$ cat src/rtl/ntt_pkg.sv
// Shared constants, bank state type and the bit-reverse helper for the NTT datapath.
package ntt_pkg;

  localparam int N    = 8;
  localparam int W    = 8;
  localparam int LOGN = 3;

  typedef enum logic {
    FREE = 1'b0,
    FULL = 1'b1
  } bank_state_e;

  function automatic logic [LOGN-1:0] bitrev(input logic [LOGN-1:0] a);
    logic [LOGN-1:0] r;
    for (int i = 0; i < LOGN; i++) begin
      r[i] = a[LOGN-1-i];
    end
    return r;
  endfunction

endpackage

$ cat src/rtl/ntt_bitrev_loader_if.sv
// Serial coefficient input and parallel frame output of the bit-reverse loader.
interface ntt_bitrev_loader_if;
  import ntt_pkg::*;

  logic           in_valid;
  logic           in_ready;
  logic [W-1:0]   in_data;
  logic           in_last;
  logic [W-1:0]   mod;
  logic           out_valid;
  logic           out_ready;
  logic [N*W-1:0] out_data;
  logic [W-1:0]   out_mod;
  logic           err;

  modport slave (
    input  in_valid, in_data, in_last, mod, out_ready,
    output in_ready, out_valid, out_data, out_mod, err
  );

  modport master (
    output in_valid, in_data, in_last, mod, out_ready,
    input  in_ready, out_valid, out_data, out_mod, err
  );

endinterface

$ cat src/rtl/ntt_frame_bank.sv
// One ping-pong bank: N reduced words at bit-reversed addresses, the frame modulus and a FREE/FULL flag.
module ntt_frame_bank
  import ntt_pkg::*;
(
  input  logic            clk,
  input  logic            rst_n,
  input  logic            wr_en,
  input  logic [LOGN-1:0] wr_addr,
  input  logic [W-1:0]    wr_data,
  input  logic            mod_en,
  input  logic [W-1:0]    mod_in,
  input  logic            close_en,
  input  logic            release_en,
  output bank_state_e     state,
  output logic [N*W-1:0]  vec,
  output logic [W-1:0]    mod_out
);

  logic [W-1:0] mem_q [N];
  logic [W-1:0] mem_d [N];
  logic [W-1:0] mod_q, mod_d;
  bank_state_e  state_q, state_d;

  always_comb begin
    mem_d   = mem_q;
    mod_d   = mod_q;
    state_d = state_q;
    if (wr_en) begin
      mem_d[wr_addr] = wr_data;
    end
    if (mod_en) begin
      mod_d = mod_in;
    end
    // Close and release never target the same bank in one cycle.
    if (close_en) begin
      state_d = FULL;
    end else if (release_en) begin
      state_d = FREE;
    end
  end

  always_ff @(posedge clk or negedge rst_n) begin
    if (!rst_n) begin
      mem_q   <= '{default: '0};
      mod_q   <= '0;
      state_q <= FREE;
    end else begin
      mem_q   <= mem_d;
      mod_q   <= mod_d;
      state_q <= state_d;
    end
  end

  for (genvar gi = 0; gi < N; gi++) begin : g_vec
    assign vec[gi*W +: W] = mem_q[gi];
  end

  assign state   = state_q;
  assign mod_out = mod_q;

endmodule

$ cat src/rtl/ntt_bitrev_loader.sv
// Serial-to-parallel bit-reversing loader with modular pre-reduction and a ping-pong frame buffer.
module ntt_bitrev_loader
  import ntt_pkg::*;
(
  input logic                 clk,
  input logic                 rst_n,
  ntt_bitrev_loader_if.slave  bus
);

  logic [LOGN-1:0] cnt_q, cnt_d;
  logic            wr_sel_q, wr_sel_d;
  logic            rd_sel_q, rd_sel_d;
  logic            err_q, err_d;

  bank_state_e     bank_state [2];
  logic [N*W-1:0]  bank_vec   [2];
  logic [W-1:0]    bank_mod   [2];

  logic            in_fire;
  logic            out_fire;
  logic            first_beat;
  logic            last_beat;
  logic            over;
  logic [W-1:0]    mod_cur;
  logic [W-1:0]    red_data;
  logic [LOGN-1:0] wr_addr;
  logic [W:0]      din_ext;
  logic [W:0]      mod_ext;

  assign bus.in_ready  = (bank_state[wr_sel_q] != FULL);
  assign bus.out_valid = (bank_state[rd_sel_q] == FULL);
  assign bus.out_data  = bank_vec[rd_sel_q];
  assign bus.out_mod   = bank_mod[rd_sel_q];
  assign bus.err       = err_q;

  assign in_fire  = bus.in_valid && bus.in_ready;
  assign out_fire = bus.out_valid && bus.out_ready;

  // The first beat reduces against the live modulus; later beats use the one latched with the frame.
  always_comb begin
    first_beat = (cnt_q == '0);
    last_beat  = (cnt_q == LOGN'(N-1));
    wr_addr    = bitrev(cnt_q);
    mod_cur    = first_beat ? bus.mod : bank_mod[wr_sel_q];
    din_ext    = {1'b0, bus.in_data};
    mod_ext    = {1'b0, mod_cur};
    red_data   = (din_ext >= mod_ext) ? W'(din_ext - mod_ext) : bus.in_data;
    over       = (din_ext >= {mod_cur, 1'b0});
  end

  always_comb begin
    cnt_d    = cnt_q;
    wr_sel_d = wr_sel_q;
    rd_sel_d = rd_sel_q;
    err_d    = err_q;
    if (in_fire) begin
      // N is a power of two, so the increment wraps to 0 on the closing beat.
      cnt_d = cnt_q + LOGN'(1);
      if (last_beat) begin
        wr_sel_d = ~wr_sel_q;
      end
      if (over || (bus.in_last != last_beat)) begin
        err_d = 1'b1;
      end
    end
    if (out_fire) begin
      rd_sel_d = ~rd_sel_q;
    end
  end

  always_ff @(posedge clk or negedge rst_n) begin
    if (!rst_n) begin
      cnt_q    <= '0;
      wr_sel_q <= 1'b0;
      rd_sel_q <= 1'b0;
      err_q    <= 1'b0;
    end else begin
      cnt_q    <= cnt_d;
      wr_sel_q <= wr_sel_d;
      rd_sel_q <= rd_sel_d;
      err_q    <= err_d;
    end
  end

  for (genvar gi = 0; gi < 2; gi++) begin : g_bank
    logic wr_hit;
    logic rd_hit;
    assign wr_hit = in_fire && (wr_sel_q == 1'(gi));
    assign rd_hit = out_fire && (rd_sel_q == 1'(gi));

    ntt_frame_bank u_bank (
      .clk        (clk),
      .rst_n      (rst_n),
      .wr_en      (wr_hit),
      .wr_addr    (wr_addr),
      .wr_data    (red_data),
      .mod_en     (wr_hit && first_beat),
      .mod_in     (bus.mod),
      .close_en   (wr_hit && last_beat),
      .release_en (rd_hit),
      .state      (bank_state[gi]),
      .vec        (bank_vec[gi]),
      .mod_out    (bank_mod[gi])
    );
  end

endmodule
$ cat src/flat_wrapper.sv
// flat-port wrapper written by rule: the top's interface ports become plain ports
module ntt_bitrev_loader_flat import ntt_pkg::*;
  (clk, rst_n, bus_in_valid, bus_in_data, bus_in_last, bus_mod, bus_out_ready, bus_in_ready, bus_out_valid, bus_out_data, bus_out_mod, bus_err);
  ntt_bitrev_loader_if bus_i ();
  input logic clk;
  input logic rst_n;
  input wire logic [$bits(bus_i.in_valid)-1:0] bus_in_valid;
  input wire logic [$bits(bus_i.in_data)-1:0] bus_in_data;
  input wire logic [$bits(bus_i.in_last)-1:0] bus_in_last;
  input wire logic [$bits(bus_i.mod)-1:0] bus_mod;
  input wire logic [$bits(bus_i.out_ready)-1:0] bus_out_ready;
  output wire logic [$bits(bus_i.in_ready)-1:0] bus_in_ready;
  output wire logic [$bits(bus_i.out_valid)-1:0] bus_out_valid;
  output wire logic [$bits(bus_i.out_data)-1:0] bus_out_data;
  output wire logic [$bits(bus_i.out_mod)-1:0] bus_out_mod;
  output wire logic [$bits(bus_i.err)-1:0] bus_err;
  assign bus_i.in_valid = bus_in_valid;
  assign bus_i.in_data = bus_in_data;
  assign bus_i.in_last = bus_in_last;
  assign bus_i.mod = bus_mod;
  assign bus_i.out_ready = bus_out_ready;
  assign bus_in_ready = bus_i.in_ready;
  assign bus_out_valid = bus_i.out_valid;
  assign bus_out_data = bus_i.out_data;
  assign bus_out_mod = bus_i.out_mod;
  assign bus_err = bus_i.err;
  ntt_bitrev_loader u_core (.clk(clk), .rst_n(rst_n), .bus(bus_i));
endmodule
$ cat config.mk
export PLATFORM = asap7
export DESIGN_NAME = ntt_bitrev_loader_flat
export DESIGN_NICKNAME = d
export VERILOG_FILES = /design/src/rtl/ntt_pkg.sv /design/src/rtl/ntt_bitrev_loader_if.sv /design/src/rtl/ntt_frame_bank.sv /design/src/rtl/ntt_bitrev_loader.sv /design/src/flat_wrapper.sv
export SDC_FILE = /design/constraint.sdc
export NUM_CORES = 1
export LEC_CHECK = 0
export ABC_AREA = 1
export BUFFER_PORTS_ARGS = -buffer_cell BUFx3_ASAP7_75t_R
export CORE_ASPECT_RATIO = 1.75
export CORE_MARGIN = 1
export CORE_UTILIZATION = 55
export CORNER = BC
export DETAILED_ROUTE_END_ITERATION = 10
export GPL_ROUTABILITY_DRIVEN = 0
export PLACE_DENSITY_LB_ADDON = 0.12
export SLEW_MARGIN = 20
export SYNTH_ARGS = -nofsm -noshare
export SYNTH_HDL_FRONTEND = slang
export SYNTH_SLANG_ARGS = --single-unit
$ cat constraint.sdc
# times in ps, capacitances in fF
create_clock -name clk -period 475 [get_ports clk]
set_input_delay 47.5 -clock clk [delete_from_list [all_inputs] [get_ports clk]]
set_output_delay 47.5 -clock clk [all_outputs]
set_load 0.5 [all_outputs]
$ cat asap7_excerpts/config.mk
# Excerpt of asap7/config.mk
# A value set with ?= is a default, which the design's own settings replace.
export DONT_USE_CELLS          = *x1p*_ASAP7* *xp*_ASAP7*
export DONT_USE_CELLS          += SDF* ICG*
export MIN_ROUTING_LAYER       ?= M2
export MIN_CLK_ROUTING_LAYER   ?= M4
export MAX_ROUTING_LAYER       ?= M7
$ cat asap7_excerpts/tech.lef
# Excerpt of asap7/lef/asap7_tech_1x_201209.lef
LAYER M2
  TYPE ROUTING ;
  DIRECTION HORIZONTAL ;
  WIDTH 0.018 ;
  PITCH 0.045 0.036 ;
END M2
LAYER M3
  TYPE ROUTING ;
  DIRECTION VERTICAL ;
  PITCH 0.036 ;
  WIDTH 0.018 ;
END M3
LAYER M4
  TYPE ROUTING ;
  DIRECTION HORIZONTAL ;
  PITCH 0.048 ;
  WIDTH 0.024 ;
END M4
LAYER M5
  TYPE ROUTING ;
  DIRECTION VERTICAL ;
  PITCH 0.048 ;
  WIDTH 0.024 ;
END M5
LAYER M6
  TYPE ROUTING ;
  DIRECTION HORIZONTAL ;
  PITCH 0.064 ;
  WIDTH 0.032 ;
END M6
LAYER M7
  TYPE ROUTING ;
  DIRECTION VERTICAL ;
  PITCH 0.064 ;
  WIDTH 0.032 ;
  TYPE ROUTING ;
  DIRECTION VERTICAL ;
END M7
# Excerpt of asap7/lef/asap7sc7p5t_28_R_1x_220121a.lef
SITE asap7sc7p5t
  CLASS CORE ;
  SIZE 0.054 BY 0.270 ;
END asap7sc7p5t
$ cat asap7_excerpts/setRC.tcl
# Excerpt of asap7/setRC.tcl
# Resistance in kohm and capacitance in fF, per um of wire. Final timing uses extracted values instead.
set_layer_rc -layer M2 -resistance 4.62311E-02 -capacitance 1.84542E-01
set_layer_rc -layer M3 -resistance 3.63251E-02 -capacitance 1.53955E-01
set_layer_rc -layer M4 -resistance 2.03083E-02 -capacitance 1.89434E-01
set_layer_rc -layer M5 -resistance 1.93005E-02 -capacitance 1.71593E-01
set_layer_rc -layer M6 -resistance 1.18619E-02 -capacitance 1.76146E-01
set_layer_rc -layer M7 -resistance 1.25311E-02 -capacitance 1.47030E-01
set_wire_rc -signal -resistance 3.23151E-02 -capacitance 1.73323E-01
set_wire_rc -clock -resistance 5.13971E-02 -capacitance 1.44549E-01
$ cat asap7_excerpts/cells.lib
/* An excerpt, not the whole library; the values are those that the flow read. Cells: for some kinds
   of gate, the type with the most instances after synthesis (run 1). It also covers part of the
   worst setup path after synthesis (run 1). Some of that path's arcs have their delay table, with
   only the index points near the path's slews and loads. Of an arc's conditions, only those that
   set its delay on the path are kept. All files have the units and conditions of the first. Other
   cells, attributes and tables are omitted. */
/* asap7/lib/NLDM/asap7sc7p5t_AO_RVT_FF_nldm_211120.lib.gz */
library (asap7sc7p5t_AO_RVT_FF_nldm_211120) {
  delay_model : table_lookup;
  capacitive_load_unit (1,ff);
  leakage_power_unit : "1pW";
  time_unit : "1ps";
  voltage_unit : "1V";
  nom_temperature : 0;
  nom_voltage : 0.77;
  operating_conditions (PVT_0P77V_0C) {
    process : 1;
    temperature : 0;
    voltage : 0.77;
  }
  lu_table_template (delay_template_7x7_x1) {
    variable_1 : input_net_transition;
    variable_2 : total_output_net_capacitance;
  }
  cell (AOI21x1_ASAP7_75t_R) {
    area : 0.11664;
    leakage_power () {
      value : 80.7926;
    }
    pin (Y) {
      direction : output;
      function : "(!A1 * !B) + (!A2 * !B)";
      max_capacitance : 23.04;
      timing () {
        related_pin : "A2";
        timing_sense : negative_unate;
        timing_type : combinational;
        cell_rise (delay_template_7x7_x1) {
          index_1 ("5, 10, 20");
          index_2 ("0.36, 0.72");
          values ( \
            "6.61904, 7.57595", \
            "7.76555, 8.77546", \
            "9.39493, 10.5845" \
          );
        }
      }
    }
    pin (A1) {
      direction : input;
      capacitance : 1.23979;
    }
    pin (A2) {
      direction : input;
      capacitance : 1.08977;
    }
    pin (B) {
      direction : input;
      capacitance : 1.24162;
    }
  }
}
/* asap7/lib/NLDM/asap7sc7p5t_INVBUF_RVT_FF_nldm_220122.lib.gz */
library (asap7sc7p5t_INVBUF_RVT_FF_nldm_211120) {
  lu_table_template (delay_template_7x7_x1) {
    variable_1 : input_net_transition;
    variable_2 : total_output_net_capacitance;
  }
  cell (BUFx6f_ASAP7_75t_R) {
    area : 0.1458;
    pin (Y) {
      direction : output;
      function : "A";
      max_capacitance : 184.32;
      timing () {
        related_pin : "A";
        timing_sense : positive_unate;
        timing_type : combinational;
        cell_fall (delay_template_7x7_x1) {
          index_1 ("10, 20, 40");
          index_2 ("5.76, 11.52, 23.04");
          values ( \
            "14.9841, 17.745, 22.5971", \
            "18.0847, 20.795, 25.6444", \
            "22.59, 25.426, 30.38" \
          );
        }
      }
    }
    pin (A) {
      direction : input;
      capacitance : 1.33316;
    }
  }
  cell (INVx1_ASAP7_75t_R) {
    area : 0.04374;
    leakage_power () {
      value : 32.6162;
    }
    pin (Y) {
      direction : output;
      function : "!A";
      max_capacitance : 46.08;
    }
    pin (A) {
      direction : input;
      capacitance : 0.683716;
    }
  }
}
/* asap7/lib/NLDM/asap7sc7p5t_OA_RVT_FF_nldm_211120.lib.gz */
library (asap7sc7p5t_OA_RVT_FF_nldm_211120) {
  lu_table_template (delay_template_7x7_x1) {
    variable_1 : input_net_transition;
    variable_2 : total_output_net_capacitance;
  }
  cell (OAI21x1_ASAP7_75t_R) {
    area : 0.11664;
    pin (Y) {
      direction : output;
      function : "(!A1 * !A2) + (!B)";
      max_capacitance : 46.08;
      timing () {
        related_pin : "B";
        timing_sense : negative_unate;
        timing_type : combinational;
        when : "(!A1 * A2)";
        cell_rise (delay_template_7x7_x1) {
          index_1 ("10, 20, 40");
          index_2 ("0.72, 1.44, 2.88");
          values ( \
            "5.77036, 7.0775, 9.24196", \
            "7.50921, 9.28714, 12.1151", \
            "9.86958, 12.2873, 16.1448" \
          );
        }
      }
    }
    pin (A1) {
      direction : input;
      capacitance : 1.23921;
    }
    pin (A2) {
      direction : input;
      capacitance : 1.07892;
    }
    pin (B) {
      direction : input;
      capacitance : 1.37889;
    }
  }
}
/* asap7/lib/NLDM/asap7sc7p5t_SIMPLE_RVT_FF_nldm_211120.lib.gz */
library (asap7sc7p5t_SIMPLE_RVT_FF_nldm_250407) {
  lu_table_template (delay_template_7x7) {
    variable_1 : input_net_transition;
    variable_2 : total_output_net_capacitance;
  }
  cell (AND2x2_ASAP7_75t_R) {
    area : 0.08748;
    cell_leakage_power : 91.3895;
    leakage_power () {
      value : 91.3895;
    }
    pin (Y) {
      direction : output;
      function : "(A * B)";
      max_capacitance : 92.16;
    }
    pin (A) {
      direction : input;
      capacitance : 0.565527;
    }
    pin (B) {
      direction : input;
      capacitance : 0.577011;
    }
  }
  cell (NAND3x2_ASAP7_75t_R) {
    area : 0.2916;
    pin (Y) {
      direction : output;
      function : "(!A) + (!B) + (!C)";
      max_capacitance : 92.16;
      timing () {
        related_pin : "B";
        timing_sense : negative_unate;
        timing_type : combinational;
        cell_rise (delay_template_7x7) {
          index_1 ("40, 80");
          index_2 ("2.88, 5.76");
          values ( \
            "21.7182, 26.8286", \
            "29.4715, 36.1475" \
          );
        }
      }
    }
    pin (A) {
      direction : input;
      capacitance : 2.8911;
    }
    pin (B) {
      direction : input;
      capacitance : 2.82094;
    }
    pin (C) {
      direction : input;
      capacitance : 2.6173;
    }
  }
  cell (NOR2x1_ASAP7_75t_R) {
    area : 0.08748;
    cell_leakage_power : 45.8729;
    leakage_power () {
      value : 45.8729;
    }
    pin (Y) {
      direction : output;
      function : "(!A * !B)";
      max_capacitance : 46.08;
    }
    pin (A) {
      direction : input;
      capacitance : 1.08944;
    }
    pin (B) {
      direction : input;
      capacitance : 1.10419;
    }
  }
}
/* asap7/lib/NLDM/asap7sc7p5t_SEQ_RVT_FF_nldm_220123.lib */
library (asap7sc7p5t_SEQ_RVT_FF_nldm_220123) {
  cell (DFFASRHQNx1_ASAP7_75t_R) {
    area : 0.37908;
    leakage_power () {
      value : 190.671;
    }
    pin (QN) {
      direction : output;
      function : "IQN";
      max_capacitance : 46.08;
    }
    pin (CLK) {
      direction : input;
      capacitance : 0.503152;
    }
    pin (D) {
      direction : input;
      capacitance : 0.623429;
    }
    pin (RESETN) {
      direction : input;
      capacitance : 0.802909;
    }
    pin (SETN) {
      direction : input;
      capacitance : 1.16446;
    }
    ff (IQN,IQNN) {
      clear : "!SETN";
      clocked_on : "CLK";
      next_state : "!D";
      preset : "!RESETN";
    }
  }
}
# == Word level (Yosys, flattened, before mapping) ==
# Cells that the tools add are included.
# totals
word_cells,82
input_bits,21
output_inout_bits,75
regBits,152
# op_classes
n_bitwise,6
reduce_logical,17
addsub,2
n_mux,25
n_lt_le_gt_ge,6
n_eq_ne,2
# ops
operator,n
$mux 64,3
$bwmux 64,2
$mux 8,9
$demux 8 s3,1
$logic_and 1x1->1,11
$mux 1,10
$ge 8x9->1,1
$ge 8x8->1,1
$sub 8x8->8,1
$ge 2x2->1 const B,2
$ge 4x4->1 const B,1
$lt 4x1->1 const B,1
$not 1->2,2
$not 3->4,1
$reduce_and 2->1,2
$reduce_bool 2->1,2
$add 3x1->3 const B,1
$eq 3x3->1 const B,1
$logic_not 3->1,1
$not 1->1,3
$logic_or 1x1->1,1
$ne 1x1->1,1

# == Logic depth before layout (Yosys ltp) ==
# Gate-level depths: netlist (run 1).
# depth
ltp_word,9
ltp_mapped,18
depth_no_buf,13

# == Modules after synthesis ==
# A second synthesis (run 1) with hierarchy kept.
# hier_totals
cells_unflattened,1173
area_unflattened_um2,158.616
# modules_own_cells
mod,seq_area_each_um2,instances,area_per_inst_um2,cells_each
ntt_frame_bank,27.673,2,61.338,404
ntt_bitrev_loader,2.274,1,35.940,365

# == Worst setup path before layout (run 1) ==
# Ideal clock, no wire load.
# synth_path
kind,register to register
startpoint,reg u_core.cnt_q[0]
endpoint,reg u_core.g_bank[0].u_bank.mem_q (netlist bit u_core.g_bank[0].u_bank.vec[4])
setup_time_ps,15.1
path_stages_with_launch,18
path_buffers,4
t_arrival_ps,330.6
required_time_ps,459.9
setup_slack_ps,129.4
synth_period_minus_slack_ps,345.6
path_cell_list,DFFASRHQNx1 > NAND3x2 > BUFx12f > BUFx12f > NOR2x1 > INVx1 > NAND2x1 > INVx1 > FAx1 > OAI21x1 > AOI21x1 > NAND2x2 > NAND2x2 > BUFx12f > NAND2x2 > OAI21x1 > BUFx6f > AOI21x1
# synth_between
elab_chain_len,6
word_cells_on_any_way,12
cone_classes,add/sub: 1; order compare: 3; mux: 5; bitwise: 1; reduce/logical: 2
# synth_lines
item,line_no,source
"start, declared",ntt_bitrev_loader.sv:10,"logic [LOGN-1:0] cnt_q, cnt_d;"
"start signal, assigned",ntt_bitrev_loader.sv:78,cnt_q <= cnt_d;
branches (longest 5 deep; another with $sub 8x8->8),n/a,
$bwmux 64 (*),ntt_frame_bank.sv:29,mem_d[wr_addr] = wr_data;
"end signal, assigned",ntt_frame_bank.sv:48,mem_q <= mem_d;
"end, declared",ntt_frame_bank.sv:19,logic [W-1:0] mem_q [N];
# Mark *: on every way between the ends.
# A chain may end at the register's enable or synchronous reset.

# == Worst setup path after layout (run 1) ==
# layout_path
startpoint,reg u_core.cnt_q[1]
endpoint,reg u_core.g_bank[1].u_bank.mem_q (netlist bit u_core.g_bank[1].u_bank.vec[22])
# layout_between
elab_chain_len,6
word_cells_on_any_way,12
cone_classes,add/sub: 1; order compare: 3; mux: 5; bitwise: 1; reduce/logical: 2
# layout_lines
item,line_no
branches (longest 5 deep; another with $sub 8x8->8),n/a
$bwmux 64 (*),ntt_frame_bank.sv:29
"end signal, assigned",ntt_frame_bank.sv:48
"end, declared",ntt_frame_bank.sv:19
# Marked as above.

# == Use of the excerpt's cells after synthesis (run 1) ==
# synth_cell_usage
lib_cell,n,total_area_um2
NOR2x1,171,14.959
DFFASRHQNx1,152,57.620
AOI21x1,137,15.980
INVx1,120,5.249
AND2x2,79,6.911
OAI21x1,61,7.115
BUFx6f,6,0.875
NAND3x2,2,0.583
types not in the excerpt (29),270,26.886
all cells,998,136.177

# == Slew, load and delay along the worst setup path after synthesis (run 1) ==
# Ideal clock, no wire load.
# synth_path_start
kind,register to register
launch_clk_at_ps,0.0
# synth_path_arcs
lib_cell,arc,edge_in_out,input_slew_ps,output_load_fF,cell_delay_ps
DFFASRHQNx1,CLK -> QN,rise -> fall,0.0,6.89,57.9
NAND3x2,B -> Y,fall -> rise,45.7,3.98,24.9
BUFx12f,A -> Y,rise -> rise,27.1,14.70,19.8
BUFx12f,A -> Y,rise -> rise,12.7,11.81,15.9
NOR2x1,B -> Y,rise -> fall,10.7,1.91,10.4
INVx1,A -> Y,fall -> rise,13.0,2.30,12.0
NAND2x1,A -> Y,rise -> fall,16.7,1.60,9.5
INVx1,A -> Y,fall -> rise,13.1,2.68,13.1
FAx1,B -> CON,rise -> fall,18.8,2.01,21.6
OAI21x1,B -> Y,fall -> rise,31.2,2.17,12.7
AOI21x1,A2 -> Y,rise -> fall,19.7,4.12,15.8
NAND2x2,A -> Y,fall -> rise,23.9,4.04,17.4
NAND2x2,B -> Y,rise -> fall,20.5,6.98,15.4
BUFx12f,A -> Y,fall -> fall,21.3,14.70,19.7
NAND2x2,B -> Y,fall -> rise,11.3,1.38,8.1
OAI21x1,B -> Y,rise -> fall,10.1,7.87,22.4
BUFx6f,A -> Y,fall -> fall,39.2,10.90,24.9
AOI21x1,A2 -> Y,fall -> rise,13.7,0.62,9.2
# synth_capture
t_arrival_ps,330.6
required_time_ps,459.9
setup_slack_ps,129.4

==> results of run 1 <==
## repair_timing
item | 4_1_cts | 5_1_grt
resized for setup | 0 | 0
hold buffers | 3 | 0
hold endpoints to repair | 3 | 0
## area by class of cell
cell class                 instances  area (sq um)
fill                            1378         86.24
multi-input combinational        664         67.05
sequential                       152         57.62
timing repair buffer             107         9.842
tie                              152         6.648
inverter                         122         5.424
clock buffer                      24         4.724
tap                              152         4.432
clock inverter                     8        0.6853
## metal layers
metal  global-route usage, %  part of all wire [%]
M4                     2.774                   7.5
M5                     2.806                   2.5
M7                         0                     0
M2                     21.29                    32
M6                         0                     0
M3                     24.68                    57
## final timing paths
check                                                          end  slack [ps]
worst max-delay path               u_core.g_bank[1].u_bank.vec[22]          78
worst max register to register     u_core.g_bank[1].u_bank.vec[22]          78
max in group asynchronous       u_core.g_bank[1].u_bank.mod_out[7]         343
worst min-delay path                u_core.g_bank[0].u_bank.vec[5]        -0.4
worst min register to register                      u_core.bus.err          37
min in group clk                u_core.g_bank[1].u_bank.mod_out[2]           9
## per-stage QoR
| stage | util [%] | std cells |
|---|---|---|
| final | 64.46 | 1381 |
| after global routing | 64.46 | 1381 |
| after detailed placement | 61.88 | 1344 |
| after CTS | 64.20 | 1379 |
| after global placement | 61.88 | 1344 |
| after floorplan | - | 1149 |
## power by group through the flow
stage | logic [uW] | clock network, uW | registers [uW]
2_1_floorplan | 1910 | 0 | 971
3_3_place_gp | 2260 | 0 | 999
3_5_place_dp | 2280 | 0 | 1000
4_1_cts | 2290 | 487 | 991
5_1_grt | 2380 | 502 | 1000
6_report | 2270 | 482 | 991
## cell usage in the layout (no fill, tap or decap), drive strengths merged, types with 24 or more instances in the layout
cell | netlist | final
NOR2 | 178 | 178
INV | 122 | 130
AND3 | 24 | 24
NAND2 | 56 | 56
BUF | 59 | 131
OAI21 | 61 | 61
DFFASRHQN | 152 | 152
AOI21 | 137 | 137
AND2 | 79 | 79
TIEHI | 1 | 152
AO21 | 98 | 98
## worst max-delay path: cells and delay by family, from the launching register on
family / cells / cell delay, ps
flip-flops: 1 / 69
buffers and inverters: 2 / 55
AND/OR/NAND/NOR: 8 / 151
AO/OA/AOI/OAI: 3 / 93
## flip-flops by register name, indices dropped and copies added, names as in the netlist
| register | count |
|---|---|
| u_core.g_bank.u_bank.vec | 128 |
| u_core.g_bank.u_bank.mod_out | 16 |
| u_core.cnt_q | 3 |
| u_core.g_bank.u_bank.state | 2 |
| u_core.bus.err | 1 |
| u_core.rd_sel_q | 1 |
| u_core.wr_sel_q | 1 |
## cell families after synthesis
family                     share of synthesized area, %
xor gates and xnor gates                          1.413
and+or+nand+nor                                   23.72
buffers and inverters                             8.415
other                                           0.03212
AOI/OAI and AO/OA                                 23.77
DFF                                               42.31
adders and majority gates                        0.3426
==> flow_metrics.py, run 1 <==
metrics = {
    "status": {
        "status": "finished, violations left",
        "violations": "negative hold slack",
    },
    "power": {
        "switching_share_pct": 45.00,
        "power.switching_uw": 1685,
        "clkPwrFrac_pct": 12.9,
        "p_comb_share_pct": 60.7,
        "p_int_uw": 2060,
        "peakVddDrop_v": 0.007288,
        "leakage_uw": 0.07825,
        "cellPowerDensity_nw_per_um2": 23940,
        "p_total_uw": 3745,
        "pwr-share-seq_pct": 26.5,
    },
    "global_routing": {
        "overflow": 0,
        "grt_pass1_vias": 8327,
        "grt_max_degree": 84,
        "grt_pass1_wl_um": 4285,
        "grt_use_total_pct": 10.66,
    },
    "logic_synthesis": {
        "synth.area.top_cells": "DFFASRHQNx1 (42%), AOI21x1 (12%), NOR2x1 (11%)",
        "avgSynthCellArea_sq_um": 0.1364,
        "yosysWarnings": 1,
        "synth.yosys.seq_area_share_pct": 42.31,
        "ys.flop_type": "DFFASRHQNx1",
        "yosysTopAreaCellShare_pct": 42.31,
        "yosys.cell_count.top_type": "NOR2x1",
        "synth_common_cells": "NOR2x1 (171), DFFASRHQNx1 (152), AOI21x1 (137)",
        "synth.distinct_cells": 37,
        "netlist_instances": 998,
        "ys_ff_latch": 152,
        "syn_area_sq_um": 136.2,
        "yosysTopAreaCell": "DFFASRHQNx1",
        "synthArstFlopShare_pct": 100.0,
    },
    "detailed_routing": {
        "wl_m2_um": 878,
        "drt_pre_antenna_iters": 4,
        "m4_wirelength_um": 202,
        "wl_per_cell_um": 1.957,
        "drt_wl_total_um": 2702,
        "viasPerCell": 6.496,
        "wl_m3_um": 1552,
        "antenna_left": 0,
        "drc": 0,
        "first_iter_violations": 156,
        "vias": 8971,
    },
    "clock_tree": {
        "root_buffer": "BUFx4",
        "clk_pin_slew_worst_paths_ps": 12,
        "tritoncts": "done",
        "clk_path_buf_depth": 2,
        "clock_sinks": 152,
        "cts_setup_buffers": 0,
        "clock_latency_ps": 64,
        "ctsHtreeMaxLevel": 4,
        "numCtsBuffers": 17,
    },
    "setup_path": {
        "path_class": "register to register",
        "crit_path_end_kind": "register",
        "required_ps": 528,
        "crit_arrival_ps": 450,
        "slowest_delay_ps": 69,
        "rr_worst_depth": 13,
        "cp_cell_sequence": "NAND3x2 > BUFx3 > OAI21x1 > NAND2x1 > NOR2x1 > INVx1 > NAND3x2 > NOR2x2 > NAND2x2 > NAND2x2 > NOR2x1 > AOI21x1 > AOI21x1",
        "startpoint": "u_core.cnt_q[1]",
        "r2r-start": "u_core.cnt_q[1]",
        "crit_path_top_delay_cell": "DFFASRHQNx1",
        "start_kind": "register",
        "crit_fanout": 17,
    },
    "placement": {
        "pre_cts_slack_ps": 87.50,
        "port_buffers": 95,
        "place_area_sq_um": 150.2,
        "place_hpwl_um": 1983,
    },
    "finish": {
        "final_nets": 1238,
        "area_growth_pct": 14.87,
        "drive_gt1_share_pct": 20.83,
        "insertedDiodeCount": 0,
        "design_area_sq_um": 156.4,
    },
    "sta": {
        "hold_viol": 1,
        "tightest_slew_ps": 217.9,
        "hold_slack_ps": -0.3528,
        "rsz0062_at_grt": "false",
        "setup_viol": 0,
        "worst_slack_ps": 77.65,
        "max_freq_mhz": 2517,
        "period_minus_slack_ps": 397.4,
        "fin_worst_skew_ps": 4.688,
        "fin_crit_sh_pct": 83.65,
        "relSlewSlack_pct": 31.92,
        "maxSlewViolCount": 0,
        "setup_tns_ps": 0,
    },
    "die": {
        "io_pins": 96,
        "die_area_sq_um": 317.0,
        "start_util_pct": 56.12,
        "fp.dieH_um": 22.82,
        "floorplan.die.width_um": 13.89,
        "core_sq_um": 242.7,
        "row_count": 76,
    },
    "job": {
        "cap_violations": 0,
    },
    "worst_hold_path": {
        "min_path_type": "primary input to asynchronous set/reset pin",
    },
}
Note: power is estimated with default switching activity, not from simulation.
==> inputs of run 2 (changes only) <==
==> constraint.sdc (replaced) <==
# times in ps, capacitances in fF
create_clock -name clk -period 340 [get_ports clk]
set_input_delay 34 -clock clk [delete_from_list [all_inputs] [get_ports clk]]
set_output_delay 34 -clock clk [all_outputs]
set_load 0.5 [all_outputs]
==> flow_metrics.py, run 2 (synthesis results as in run 1) <==
metrics = {
    "sta": {
        "tightest_slew_ps": 223.7,
        "period_minus_slack_ps": 327.9,
        "setup_viol": 0,
        "rsz0062_at_grt": "false",
        "maxSlewViolCount": 0,
        "fin_worst_skew_ps": 5.388,
        "hold_viol": 0,
        "fin_crit_sh_pct": 96.43,
        "worst_slack_ps": 12.15,
        "hold_slack_ps": 3.285,
        "relSlewSlack_pct": 30.09,
        "setup_tns_ps": 0,
        "max_freq_mhz": 3050,
    },
    "detailed_routing": {
        "drc": 0,
        "wl_m3_um": 1651,
        "drt_wl_total_um": 2797,
        "first_iter_violations": 112,
        "vias": 9091,
        "drt_pre_antenna_iters": 3,
        "wl_m2_um": 882,
        "antenna_left": 0,
        "viasPerCell": 6.411,
        "wl_per_cell_um": 1.972,
        "m4_wirelength_um": 204,
    },
    "placement": {
        "pre_cts_slack_ps": 2.834,
        "place_hpwl_um": 2088,
        "port_buffers": 95,
    },
    "power": {
        "peakVddDrop_v": 0.01213,
        "switching_share_pct": 45.26,
        "clkPwrFrac_pct": 11.6,
        "leakage_uw": 0.08047,
        "power.switching_uw": 2433,
        "p_int_uw": 2942,
        "p_comb_share_pct": 63.0,
        "cellPowerDensity_nw_per_um2": 33600,
        "pwr-share-seq_pct": 25.4,
        "p_total_uw": 5374,
    },
    "status": {
        "status": "completed",
    },
    "setup_path": {
        "cp_cell_sequence": "NAND3x2 > BUFx6f > OAI21x1 > NAND2x1 > NOR2x1 > INVx1 > NAND3x2 > NOR2x2 > NAND2x2 > NAND2x2 > BUFx6f > NOR2x2 > BUFx6f > OAI21x1 > OAI21x1",
        "r2r_end": "u_core.g_bank[1].u_bank.vec[16]",
        "path_class": "register to register",
        "required_ps": 396,
        "reg2reg_slack_ps": 12,
        "crit_path_top_delay_cell": "DFFASRHQNx1",
        "crit_path_end_kind": "register",
        "r2r-start": "u_core.cnt_q[1]",
        "rr_worst_depth": 15,
        "crit_arrival_ps": 384,
        "path_buf_inv": 4,
        "start_kind": "register",
        "slowest_delay_ps": 55,
        "crit_family": "simple AND/OR/NAND/NOR gates",
        "crit_fanout": 18,
    },
    "clock_tree": {
        "numCtsBuffers": 17,
        "clk_pin_slew_worst_paths_ps": 14,
        "clock_sinks": 152,
        "ctsResizeCount": 0,
        "root_buffer": "BUFx4",
        "ctsHtreeMaxLevel": 4,
        "tritoncts": "done",
        "clk_path_buf_depth": 2,
        "clock_latency_ps": 65,
    },
    "finish": {
        "final_cell_mix": "NOR2x1 (171), DFFASRHQNx1 (152), TIEHIx1 (152), AOI21x1 (137), INVx1 (119)",
        "area_growth_pct": 17.46,
        "multi_input_comb_area_sq_um": 67.05,
        "fillers": 1403,
        "largest_reg_flops": 128,
        "regArea_sq_um": 57.62,
        "drive_gt1_share_pct": 23.14,
        "insertedDiodeCount": 0,
        "final_nets": 1275,
        "final_common_cell": "NOR2x1",
    },
    "die": {
        "die_area_sq_um": 317.0,
        "core_sq_um": 242.7,
        "io_pins": 96,
        "row_count": 76,
        "floorplan.die.width_um": 13.89,
        "start_util_pct": 56.12,
        "fp.dieH_um": 22.82,
    },
    "job": {
        "cap_violations": 0,
    },
    "global_routing": {
        "grt_pass1_wl_um": 4499,
        "overflow": 0,
        "grt_pass1_vias": 8706,
        "grt_use_total_pct": 11.16,
        "grt_max_degree": 84,
    },
    "worst_hold_path": {
        "min_path_type": "primary input to asynchronous set/reset pin",
    },
}
-- run 2: changes by cell type in the layout (fill, tap and decap cells not counted), sizes merged --
cell,before,now
CKINVDC,0,3
INV,130,133
BUF,131,162
-- run 2: metal layers --
metal	vias to the layer above	part of all wire (%)	track usage, %
M6	0	0	0
M1	3520	-	-
M3	414	59	26.74
M7	-	0	0
M5	0	2.0	2.692
M2	5098	32	21.83
M4	59	7.3	2.399
-- run 2: per-stage QoR --
stage          util (%)  cells  instance area, sq um
6_report          65.92   1418                 160.0
3_5_place_dp      62.80   1361                 152.4
2_1_floorplan         -   1149                 142.9
4_1_cts           65.69   1412                 159.4
5_1_grt           65.92   1418                 160.0
3_3_place_gp      62.80   1361                 152.4
-- run 2: worst max-delay path by stage --
stage                               start                         endpoint  slack (ps)  cells past startpoint
final                     u_core.cnt_q[1]  u_core.g_bank[1].u_bank.vec[16]          12                     15
after global routing      u_core.wr_sel_q  u_core.g_bank[0].u_bank.vec[26]           4                     16
after CTS                 u_core.wr_sel_q  u_core.g_bank[1].u_bank.vec[22]           9                     14
after detailed placement  u_core.wr_sel_q  u_core.g_bank[1].u_bank.vec[24]           3                     13
after global placement    u_core.wr_sel_q  u_core.g_bank[1].u_bank.vec[16]           6                     13
after floorplan           u_core.cnt_q[0]   u_core.g_bank[0].u_bank.vec[4]        0.09                     17
-- run 2: timing repair --
action / CTS / global route
hold buffers: 18 / 2
setup buffers: 1 / 4
hold endpoints to repair: 31 / 2
pin swaps: 1 / 1
endpoints found under the setup margin: 6 / 54
-- run 2: power by group through the flow --
stage / combinational, uW / sequential [uW] / clock, uW
2_1_floorplan: 2690 / 1360 / 0
3_3_place_gp: 3330 / 1380 / 0
3_5_place_dp: 3350 / 1380 / 0
4_1_cts: 3380 / 1370 / 630
5_1_grt: 3550 / 1380 / 652
6_report: 3380 / 1370 / 623
-- run 2: worst reg2reg max path, stage by stage, from the launching register on --
cell	delay [ps]
DFFASRHQNx1	55
NAND3x2	25
BUFx6f	24
OAI21x1	27
NAND2x1	19
NOR2x1	16
INVx1	18
NAND3x2	12
NOR2x2	10
NAND2x2	10
NAND2x2	17
BUFx6f	20
NOR2x2	11
BUFx6f	18
OAI21x1	28
OAI21x1	10
-- run 2: final cells by class --
cell class	count	share of cell area, %
tie cells	152	4.156
clock buffers	18	2.215
repair buffers	144	8.276
multi-input cells	664	41.92
well taps	152	2.771
clock inverters	14	1.249
inverters	122	3.391
flip-flops and latches	152	36.02
==> inputs of run 3 (changes only) <==
--- a/config.mk
+++ b/config.mk
@@ -11,6 +11,7 @@
 export CORE_MARGIN = 1
 export CORE_UTILIZATION = 55
 export CORNER = BC
+export CTS_BUF_LIST = BUFx2_ASAP7_75t_R
 export DETAILED_ROUTE_END_ITERATION = 10
 export GPL_ROUTABILITY_DRIVEN = 0
 export PLACE_DENSITY_LB_ADDON = 0.12
==> flow_metrics.py, run 3 (synthesis results as in run 1) <==
metrics = {
    "finish": {
        "final_common_cell": "NOR2x1",
        "drive_gt1_share_pct": 23.75,
        "area_growth_pct": 16.35,
        "largest_reg_flops": 128,
        "post-route-util_pct": 65.29,
        "layoutNonFillerInstCount": 1428,
        "final_nets": 1285,
        "insertedDiodeCount": 0,
        "final_cell_mix": "NOR2x1 (171), DFFASRHQNx1 (152), TIEHIx1 (152), AOI21x1 (137), INVx1 (119)",
        "fillers": 1415,
    },
    "sta": {
        "setup_tns_ps": 0,
        "worst_slack_ps": 12.67,
        "rsz0062_at_grt": "false",
        "tightest_slew_ps": 186.1,
        "fin_crit_sh_pct": 96.27,
        "hold_viol": 0,
        "fin_worst_skew_ps": 6.540,
        "max_freq_mhz": 3055,
        "period_minus_slack_ps": 327.3,
        "setup_viol": 0,
        "maxSlewViolCount": 0,
        "relSlewSlack_pct": 41.86,
    },
    "placement": {
        "dpl.cell_count": 1361,
        "port_buffers": 95,
        "pre_cts_slack_ps": 2.834,
        "place_hpwl_um": 2088,
    },
    "job": {
        "cap_violations": 0,
    },
    "global_routing": {
        "use_m3_pct": 26.85,
        "grt_use_total_pct": 11.16,
        "grt_pass1_vias": 8722,
        "grt_busiest_layer": "M3",
        "grtUsagem4_pct": 2.412,
        "grt_pass1_wl_um": 4491,
        "gr-usage-m2_pct": 21.63,
        "overflow": 0,
        "grt_max_degree": 84,
    },
    "clock_tree": {
        "ctsHtreeMaxLevel": 4,
        "root_buffer": "BUFx2",
        "tritoncts": "done",
        "clk_path_buf_depth": 2,
        "clock_sinks": 152,
        "clock_latency_ps": 65,
        "numCtsBuffers": 17,
        "ctsResizeCount": 0,
        "clk_pin_slew_worst_paths_ps": 32,
    },
    "setup_path": {
        "crit_arrival_ps": 378,
        "crit_fanout": 18,
        "reg2reg_slack_ps": 13,
        "path_class": "register to register",
        "start_kind": "register",
        "crit_path_end_kind": "register",
        "required_ps": 391,
    },
    "worst_hold_path": {
        "min_path_type": "primary input to register",
    },
    "detailed_routing": {
        "first_iter_violations": 150,
        "wl_per_cell_um": 1.966,
        "vias": 9181,
        "drt_wl_total_um": 2808,
        "drt_pre_antenna_iters": 3,
        "viasPerCell": 6.429,
        "antenna_left": 0,
        "drc": 0,
    },
    "die": {
        "fp.dieH_um": 22.82,
        "row_count": 76,
        "start_util_pct": 56.12,
        "floorplan.die.width_um": 13.89,
        "core_sq_um": 242.7,
        "die_area_sq_um": 317.0,
        "io_pins": 96,
    },
    "status": {
        "status": "completed",
    },
    "power": {
        "cellPowerDensity_nw_per_um2": 32380,
        "peakVddDrop_v": 0.01124,
        "leakage_uw": 0.07832,
        "p_total_uw": 5130,
    },
}
-- run 3: cell count changes in the layout (fill, tap and decap cells not counted) --
cell / delta
BUFx8: -1
INVx2: +1
BUFx10: -16
BUFx2: +27
BUFx4: -1
-- run 3: layer usage --
| layer | vias to the layer above | wire (um) |
|---|---|---|
| M1 | 3540 | - |
| M6 | 0 | 0 |
| M7 | - | 0 |
| M3 | 403 | 1661 |
| M4 | 63 | 193 |
| M2 | 5175 | 889 |
| M5 | 0 | 64 |
-- run 3: final cells by class --
type                    instances  area [sq um]  area share (%)
clock buffers                  17         1.239          0.7822
clock inverters                15         2.056           1.298
inverters                     122         5.424           3.423
multi-input cells             664         67.05           42.32
flip-flops and latches        152         57.62           36.37
well taps                     152         4.432           2.797
tie cells                     152         6.648           4.196
repair buffers                154         13.97           8.816
-- run 3: per-stage QoR --
stage / cell area [sq um] / hold slack [ps]
finish: 158.4 / 8.924
global route: 158.4 / 1.189
CTS: 157.4 / 0.1404
detailed placement: 152.4 / 37.01
global placement: 152.4 / 37.35
floorplan: 142.9 / 17.10
-- run 3: final timing paths --
| check | cells past startpoint | end | from |
|---|---|---|---|
| worst max-delay path | 14 | u_core.g_bank[0].u_bank.vec[58] | u_core.cnt_q[1] |
| worst min-delay path | 5 | u_core.bus.err | bus_in_last |
| worst max register to register | 14 | u_core.g_bank[0].u_bank.vec[58] | u_core.cnt_q[1] |
| min in group asynchronous | 4 | u_core.g_bank[0].u_bank.mod_out[7] | rst_n |
| max in group asynchronous | 5 | u_core.g_bank[0].u_bank.vec[34] | rst_n |
| worst min register to register | 1 | u_core.bus.err | u_core.bus.err |
-- run 3: timing repair --
action                     4_1_cts  5_1_grt
pin swaps                        1        1
setup buffers                    1        4
hold buffers                    21        9
setup endpoints to repair       11       44
hold endpoints to repair        34       12
-- run 3: report_power, final --
part           switching, uW  total (uW)  internal [uW]
Combinational           1940        3390           1450
Sequential               192        1360           1170
Clock                    281         385            104
-- run 3: worst max-delay path, cell delays in order, from the launching register on --
cell and delay [ps]:
DFFASRHQNx1 59, NAND3x2 25, BUFx6f 24, OAI21x1 14, AOI21x1 16, FAx1 23
OAI21x1 14, AOI21x1 17, NAND2x2 18, NAND2x2 12, BUFx6f 19, NAND2x1 11
OAI21x1 10, BUFx6f 20, AOI21x1 13
